$ cat src/rtl/chot_ketqua_pkg.sv
// ---------------------------------------------------------------------------
// chot_ketqua_pkg
// Shared definitions for the chot_ketqua result latch:
//   - skid_state_t : occupancy state of the 2-entry output skid buffer
//   - FP_W, EXP_INF: IEEE754 single word width and all-ones exponent
//   - SIGN_POS, EXP_MSB/EXP_LSB, FRAC_MSB/FRAC_LSB: field positions in the word
// ---------------------------------------------------------------------------
package chot_ketqua_pkg;

  localparam int         FP_W     = 32;
  localparam logic [7:0] EXP_INF  = 8'hFF;

  localparam int SIGN_POS = 31;
  localparam int EXP_MSB  = 30;
  localparam int EXP_LSB  = 23;
  localparam int FRAC_MSB = 22;
  localparam int FRAC_LSB = 0;

  typedef enum logic [1:0] {
    EMPTY = 2'd0,
    ONE   = 2'd1,
    TWO   = 2'd2
  } skid_state_t;

endpackage

$ cat src/rtl/chot_ketqua_chuanhoa.sv
// ---------------------------------------------------------------------------
// chuanhoa_ngoaile
// Combinational exception fix-up applied to a result before it is buffered.
// Build option: CHOT_KETQUA_SAT_EN
//   defined   : overflow  -> signed infinity  {s, 8'hFF, 23'h0}
//               underflow -> signed zero      {s, 31'h0}
//               overflow wins when both flags are set
//   undefined : the word passes through unchanged
// Ports:
//   result_in   [FP_W-1:0] in   raw add/sub result
//   overflow_in            in   overflow flag of the result
//   underflow_in           in   underflow flag of the result
//   result_fix  [FP_W-1:0] out  word to store
// ---------------------------------------------------------------------------
module chuanhoa_ngoaile
  import chot_ketqua_pkg::*;
(
  input  logic [FP_W-1:0] result_in,
  input  logic            overflow_in,
  input  logic            underflow_in,
  output logic [FP_W-1:0] result_fix
);

`ifdef CHOT_KETQUA_SAT_EN
  always_comb begin
    result_fix = result_in;
    if (overflow_in) begin
      result_fix                  = '0;
      result_fix[SIGN_POS]        = result_in[SIGN_POS];
      result_fix[EXP_MSB:EXP_LSB] = EXP_INF;
    end else if (underflow_in) begin
      result_fix           = '0;
      result_fix[SIGN_POS] = result_in[SIGN_POS];
    end
  end
`else
  // Flags only matter for the saturating build; keep them visibly consumed.
  logic w_unused_flags;
  assign w_unused_flags = overflow_in | underflow_in;
  assign result_fix     = result_in;
`endif

endmodule

$ cat src/rtl/chot_ketqua.sv
// ---------------------------------------------------------------------------
// chot_ketqua
// Output latch for the FP add/sub datapath: a 2-entry in-order skid buffer
// (EMPTY/ONE/TWO) with sticky overflow/underflow flags and a saturating
// exception counter. Build option CHOT_KETQUA_SAT_EN enables result fix-up
// inside chuanhoa_ngoaile.
// Ports:
//   clk, rst_n                 clock, asynchronous active-low reset
//   in_valid / in_ready        upstream handshake (in_ready from state only)
//   result_in, overflow_in,
//   underflow_in               incoming result and its exception flags
//   out_valid / out_ready      downstream handshake
//   result_out                 oldest buffered entry (registered)
//   flag_ovf, flag_udf         sticky exception flags
//   clr_flags                  synchronous clear of flags and exc_count
//   exc_count [CNT_W-1:0]      saturating count of flagged acceptances
// ---------------------------------------------------------------------------
module chot_ketqua
  import chot_ketqua_pkg::*;
#(
  parameter int CNT_W = 16
) (
  input  logic             clk,
  input  logic             rst_n,
  input  logic             in_valid,
  output logic             in_ready,
  input  logic [FP_W-1:0]  result_in,
  input  logic             overflow_in,
  input  logic             underflow_in,
  output logic             out_valid,
  input  logic             out_ready,
  output logic [FP_W-1:0]  result_out,
  output logic             flag_ovf,
  output logic             flag_udf,
  input  logic             clr_flags,
  output logic [CNT_W-1:0] exc_count
);

  skid_state_t      r_state, w_next_state;
  logic [FP_W-1:0]  r_head, r_tail, w_fix;
  logic             r_ovf, r_udf;
  logic [CNT_W-1:0] r_cnt, w_base_cnt;
  logic             w_push, w_pop, w_exc;

  chuanhoa_ngoaile u_fix (
    .result_in    (result_in),
    .overflow_in  (overflow_in),
    .underflow_in (underflow_in),
    .result_fix   (w_fix)
  );

  // Handshake outputs decode the registered state only, so in_ready never
  // depends combinationally on out_ready.
  assign in_ready  = (r_state != TWO);
  assign out_valid = (r_state != EMPTY);
  assign w_push    = in_valid & in_ready;
  assign w_pop     = out_valid & out_ready;
  assign w_exc     = overflow_in | underflow_in;

  always_ff @(posedge clk or negedge rst_n) begin
    // NOTE: state uses non-blocking assignment so every register samples the
    // pre-edge values of its neighbours regardless of block evaluation order.
    if (!rst_n) r_state <= EMPTY;
    else        r_state <= w_next_state;
  end

  always_comb begin
    // NOTE: default first; any path that skipped the assignment would infer a latch.
    w_next_state = r_state;
    unique case (r_state)
      EMPTY: if (w_push) w_next_state = ONE;
      ONE: begin
        if (w_push && !w_pop)      w_next_state = TWO;
        else if (!w_push && w_pop) w_next_state = EMPTY;
      end
      TWO:     if (w_pop) w_next_state = ONE;
      default: w_next_state = EMPTY;
    endcase
  end

  // Head is the word on result_out; tail holds the younger entry in TWO.
  always_ff @(posedge clk or negedge rst_n) begin
    // NOTE: both data slots are reset so result_out is a known 0 out of reset,
    // not merely qualified by out_valid.
    if (!rst_n) begin
      r_head <= '0;
      r_tail <= '0;
    end else begin
      unique case (r_state)
        EMPTY: if (w_push) r_head <= w_fix;
        ONE: begin
          if (w_push && w_pop) r_head <= w_fix;
          else if (w_push)     r_tail <= w_fix;
        end
        TWO:     if (w_pop) r_head <= r_tail;
        default: ;
      endcase
    end
  end

  // Clear applies before the same-cycle event, so a clear plus a flagged
  // acceptance leaves the flag set and the count at 1.
  assign w_base_cnt = clr_flags ? '0 : r_cnt;

  always_ff @(posedge clk or negedge rst_n) begin
    if (!rst_n) begin
      r_ovf <= 1'b0;
      r_udf <= 1'b0;
      r_cnt <= '0;
    end else begin
      r_ovf <= (r_ovf & ~clr_flags) | (w_push & overflow_in);
      r_udf <= (r_udf & ~clr_flags) | (w_push & underflow_in);
      if (w_push && w_exc && !(&w_base_cnt)) r_cnt <= w_base_cnt + CNT_W'(1);
      else                                   r_cnt <= w_base_cnt;
    end
  end

  assign result_out = r_head;
  assign flag_ovf   = r_ovf;
  assign flag_udf   = r_udf;
  assign exc_count  = r_cnt;

endmodule

$ cat config.mk
export PLATFORM = asap7
export DESIGN_NAME = chot_ketqua
export DESIGN_NICKNAME = d
export VERILOG_FILES = /design/src/rtl/chot_ketqua_pkg.sv /design/src/rtl/chot_ketqua_chuanhoa.sv /design/src/rtl/chot_ketqua.sv
export SDC_FILE = /design/constraint.sdc
export NUM_CORES = 1
export LEC_CHECK = 0
export ABC_AREA = 1
export BUFFER_PORTS_ARGS = -buffer_cell BUFx2_ASAP7_75t_R
export CORE_UTILIZATION = 49
export CORNER = BC
export CTS_CLUSTER_DIAMETER = 25
export DETAILED_ROUTE_END_ITERATION = 16
export GPL_ROUTABILITY_DRIVEN = 0
export PLACE_DENSITY = 0.74
export REMOVE_ABC_BUFFERS = 1
export SYNTH_ARGS = -nofsm -noshare
export SYNTH_HDL_FRONTEND = slang
export SYNTH_SLANG_ARGS = --single-unit
$ cat constraint.sdc
# times in ps, capacitances in fF
create_clock -name clk -period 459 [get_ports clk]
set_input_delay 45.9 -clock clk [delete_from_list [all_inputs] [get_ports clk]]
set_output_delay 45.9 -clock clk [all_outputs]
set_load 2 [all_outputs]
==> results of run 1 <==
-- stage by stage --
step / worst slack [ps] / cell area, sq um
finish: 159 / 82.4
global route: 156 / 82.4
CTS: 167 / 82.4
detailed placement: 177 / 80.8
global placement: 146 / 80.5
floorplan: 155 / 71.2
-- where the power goes --
group | leakage, nW | internal, mW | switching [mW]
combinational | 23.5 | 0.249 | 0.258
clock | 1.31 | 0.0848 | 0.0899
sequential | 9.45 | 0.414 | 0.100
total | 34.3 | 0.748 | 0.448
-- routing by layer --
layer  track usage  up-vias  wire [microns]
M1               -     1815               -
M2           0.192     2591             479
M3           0.164      249             630
M4          0.0349       61             131
M5          0.0326        0              53
M6               0        0               0
M7               0        -               0
-- layout by cell type (no fill, tap or decap), types with 3 or more instances in the layout --
cell	count
NOR2x1	127
NOR2x2	6
XOR2x2	5
OAI21x1	9
BUFx2	91
AO21x1	96
NAND2x1	37
AOI21x1	9
XNOR2x2	4
NOR3x1	15
AND2x2	4
NAND2x2	6
OA21x2	3
TIEHIx1	84
INVx1	63
BUFx4	9
DFFASRHQNx1	84
-- state kept, by name, indices dropped and copies added, names as in the netlist --
signal,flops
result_out,32
r_state,2
flag_udf,1
exc_count,16
flag_ovf,1
r_tail,32
-- kinds of logic (layout without fill, tap and decap cells) --
kind of cell	Yosys count	count (layout)	synth area share
flip-flops	84	84	0.455
AND/OR/NAND/NOR	201	201	0.285
XOR/XNOR	9	9	0.0206
AO/OA/AOI/OAI	121	121	0.164
other	1	84	0.000625
buffers and inverters	90	172	0.0754
-- synth_stat cells, drive strengths merged --
master,n,area share
NOR2,133,0.17
AND2,4,0.0050
NAND2,43,0.059
AND3,2,0.0025
AOI21,9,0.015
OAI21,9,0.015
AO21,96,0.12
AO31,1,0.0033
DFFASRHQN,84,0.45
NOR3,17,0.043
XNOR2,4,0.0092
XOR2,5,0.011
AOI221,1,0.0029
TIEHI,1,0.00062
NAND3,2,0.0046
BUF,25,0.034
INV,65,0.041
AO32,2,0.0033
OA21,3,0.0044
-- final timing paths --
path                          startpoint       endpoint  slack, ps
min                        result_in[17]     r_tail[17]         10
max reg2reg                   r_state[0]  result_out[0]        189
max                           r_state[0]       in_ready        159
min in group asynchronous          rst_n   exc_count[7]         26
min reg2reg                     flag_udf       flag_udf         49
max in group asynchronous          rst_n      r_tail[3]        342
-- critical path, stage by stage (launching register included) --
cell         delay, ps
DFFASRHQNx1         54
INVx1               15
NOR2x1              19
INVx2               60
BUFx2               33
-- area by class of cell --
class	instances	area (sq um)	share of cell area
multi-input cells	331	32.8	0.399
flip-flops and latches	84	31.8	0.386
repair buffers	93	7.00	0.0849
tie cells	84	3.67	0.0446
inverters	65	2.89	0.0350
well taps	86	2.51	0.0304
clock buffers	13	1.57	0.0191
clock inverters	1	0.0729	0.000885
==> flow_metrics.tcl, run 1 <==
set metrics [dict create \
    rsz0062_at_grt "false" \
    cp_data_required_time_ps 413 \
    grt_usage 0.0856 \
    h-tree-depth 3 \
    cts_hold_buf 0 \
    endpoint_kind "output port" \
    vias 4716 \
    drtIter0Drc 156 \
    final_cells 757 \
    total_leakage_power_nw 34.3 \
    first_pass_iters 4 \
    postSynthCellCount 506 \
    max-cap-violations 0 \
    worstPathMaxFanout 44 \
    cts_buffer_depth 2 \
    hold_viol 0 \
    nNetsFinal 707 \
    setup_viol 0 \
    wl_per_cell_microns 1.71 \
    placed_cells 743 \
    synthToLayoutAreaGrowth_pct 17.7 \
    yosys_warnings 1 \
    fin_crit_sh 0.655 \
    ant_nets 0 \
    clock_skew_ps 2.61 \
    core_area_sq_um 138 \
    root_buffer "BUFx4" \
    viasPerCell 6.23 \
    powerDensity_nw_per_um2 14500 \
    avgSynthCellArea_sq_um 0.138 \
    max_slew_margin 0.213 \
    drc 0 \
    power_mw 1.20 \
    clock-sinks 84 \
    ios 91 \
    post-route-util 0.597 \
    synth_cell_types 26 \
    status "complete, no violations" \
    n_fill_cell 756 \
    hold_path_depth 2 \
    post-route-min-period_ps 300 \
    overflow 0 \
    reg2regPathDepth 6 \
    ctsResizeCount 0 \
    worstPathArrival_ps 255 \
    grt_max_degree 66 \
    drive_gt1_frac 0.209 \
    start_util 0.508 \
    path_class "flop to output port" \
    yosysSeqAreaShare 0.455 \
    hold_class "input port to flop" \
    worst_pin_slew_ps 252 \
    slew_violations 0 \
    clk_latency_ps 47 \
    cts_setup_buffers 0 \
    dieArea_sq_um 195 \
    rows 43 \
    grt_pass1_vias 4491 \
    peakVddDrop_mv 4.94 \
    clk_pin_slew_ps 18 \
    cts_inserted_buffers 9 \
    ys_ff_latch 84 \
    timing.fmax_ghz 3.33 \
    setup_tns_ps 0 \
    die_h_microns 14.0 \
    port_buffers 90 \
    insertedDiodeCount 0 \
    synth.cell_area_sq_um 70.0 \
    cts_tree "done" \
    die_w_microns 14.0 \
    grt_pass1_wl_microns 2160 \
    dpl.hpwl_microns 944 \
    wl_microns 1300 \
    cp-start-kind "flop" \
    holdWs_ps 9.95 \
]
Power figures use the tool's default switching activity.
==> inputs of run 2 (changes only) <==
Clock period 459 ps to 280 ps, I/O delays scaled along.
==> run 2 against run 1 <==
Register-to-register slack got worse by 130 ps; clock power increased by 84%; utilization is 2.9 points higher; setup slack got worse by 130 ps; non-clock buffer count increased by 46; sequential power up 64%; count of clock-buffer cells in the layout increased by 1; total power up 68%; die area did not move; critical path depth increased by 1; via count up 2.2%; clock skew rose by 1.3 ps; critical path type unchanged; critical endpoint unchanged; largest power group is now combinational logic.
==> flow_metrics.tcl, run 2 (same netlist as run 1, synthesis figures left out) <==
set metrics [dict create \
    first_pass_iters 3 \
    cts_inserted_buffers 9 \
    endpoint_kind "output port" \
    hold_class "input port to asynchronous set/reset pin" \
    clock_skew_ps 3.87 \
    root_buffer "BUFx4" \
    die_h_microns 14.0 \
    wl_per_cell_microns 1.63 \
    final_common_cell "BUFx2" \
    clk_pin_slew_ps 20 \
    die_w_microns 14.0 \
    r2r_start "exc_count[0]" \
    start_util 0.508 \
    n_fill_cell 710 \
    multi_input_area_sq_um 32.8 \
    insertedDiodeCount 0 \
    cp-start-kind "flop" \
    worstReg2RegEnd "exc_count[14]" \
    post-route-min-period_ps 255 \
    synthToLayoutAreaGrowth_pct 23.5 \
    reg2regPathDepth 8 \
    rsz0062_at_grt "false" \
    cts_tree "done" \
    dpl.hpwl_microns 990 \
    grt_max_degree 40 \
    final_cells 805 \
    m3_usage 0.172 \
    grt_pass1_vias 4790 \
    total_leakage_power_nw 37.3 \
    seqCellArea_sq_um 31.8 \
    layout_common_cells "BUFx2 (128), NOR2x1 (127), AO21x1 (96)" \
    clock-sinks 84 \
    busiest_layer "M2" \
    wl_microns 1310 \
    vias 4818 \
    cts_buffer_depth 2 \
    cp_data_required_time_ps 252 \
    powerDensity_nw_per_um2 23200 \
    overflow 0 \
    placed_cells 752 \
    clk_latency_ps 48 \
    core_area_sq_um 138 \
    drtIter0Drc 128 \
    post-route-util 0.627 \
    dieArea_sq_um 195 \
    ios 91 \
    viasPerCell 5.99 \
    nNetsFinal 753 \
    worst_pin_slew_ps 96.0 \
    timing.fmax_ghz 3.93 \
    m4_usage 0.0272 \
    max-cap-violations 0 \
    port_buffers 90 \
    power_mw 2.01 \
    worstPathArrival_ps 227 \
    peakVddDrop_mv 8.42 \
    h-tree-depth 3 \
    worstPathMaxFanout 33 \
    path_class "flop to output port" \
    grt_usage 0.0864 \
    ant_nets 0 \
    hold_viol 0 \
    fin_crit_sh 0.910 \
    max_slew_margin 0.700 \
    r2r_slack_ps 59 \
    status "complete, no violations" \
    setup_viol 0 \
    rows 43 \
    m2_usage 0.190 \
    drc 0 \
    drive_gt1_frac 0.261 \
    grt_pass1_wl_microns 2180 \
    slew_violations 0 \
]
[run 2: cell count changes in the layout (fill, tap and decap cells not counted)]
cell     change
BUFx12       +1
BUFx12f      -1
BUFx2       +37
BUFx3        +3
BUFx6f       +7
INVx4        +1
[run 2: final cells by class]
class                           count  area share
Clock buffer                       14      0.0209
Clock inverter                      2     0.00186
Inverter                           65      0.0334
Multi-Input combinational cell    331       0.380
Sequential cell                    84       0.368
Tap cell                           86      0.0290
Tie cell                           84      0.0425
Timing Repair Buffer              139       0.124
[run 2: metrics by stage]
step	cell area [sq um]	worst slack, ps	setup TNS (ps)	hold WS [ps]
detailed placement	81.8	41.1	0	44.0
floorplan	71.2	-23.9	-762	11.1
CTS	86.4	27.3	0	2.11
global placement	81.8	43.7	0	43.8
finish	86.4	25.3	0	2.02
global route	86.4	16.1	0	0.710
[run 2: critical path: stages (launching register included)]
cell,delay (ps)
DFFASRHQNx1,54
INVx1,16
NOR2x1,20
INVx2,26
BUFx6f,28
BUFx2,23
[run 2: report_power, final]
group	total (mW)	switching (mW)	leakage [nW]	internal, mW
clock	0.322	0.157	1.60	0.165
combinational	0.843	0.431	26.2	0.412
sequential	0.842	0.164	9.45	0.678
total	2.01	0.753	37.3	1.25
[run 2: repair_timing]
item / 4_1_cts / 5_1_grt
hold endpoints to repair: 60 / 0
hold buffers: 37 / 0
gates resized for setup: 0 / 0
setup buffers: 0 / 0
[run 2: how the worst max path moves through the flow]
stage | from | endpoint | slack [ps] | cells after the start
after global placement | clr_flags | exc_count[5] | 44 | 9
final | r_state[0] | in_ready | 25 | 5
after floorplan | r_state[0] | result_out[0] | -24 | 6
after CTS | r_state[0] | in_ready | 27 | 5
after global routing | r_state[0] | in_ready | 16 | 5
after detailed placement | clr_flags | exc_count[5] | 41 | 9
[run 2: layer usage]
metal	routed length, microns	up-vias	share of wire
M1	-	1909	-
M2	468	2582	0.36
M3	645	268	0.49
M4	140	59	0.11
M5	58	0	0.044
M6	0	0	0
M7	0	-	0
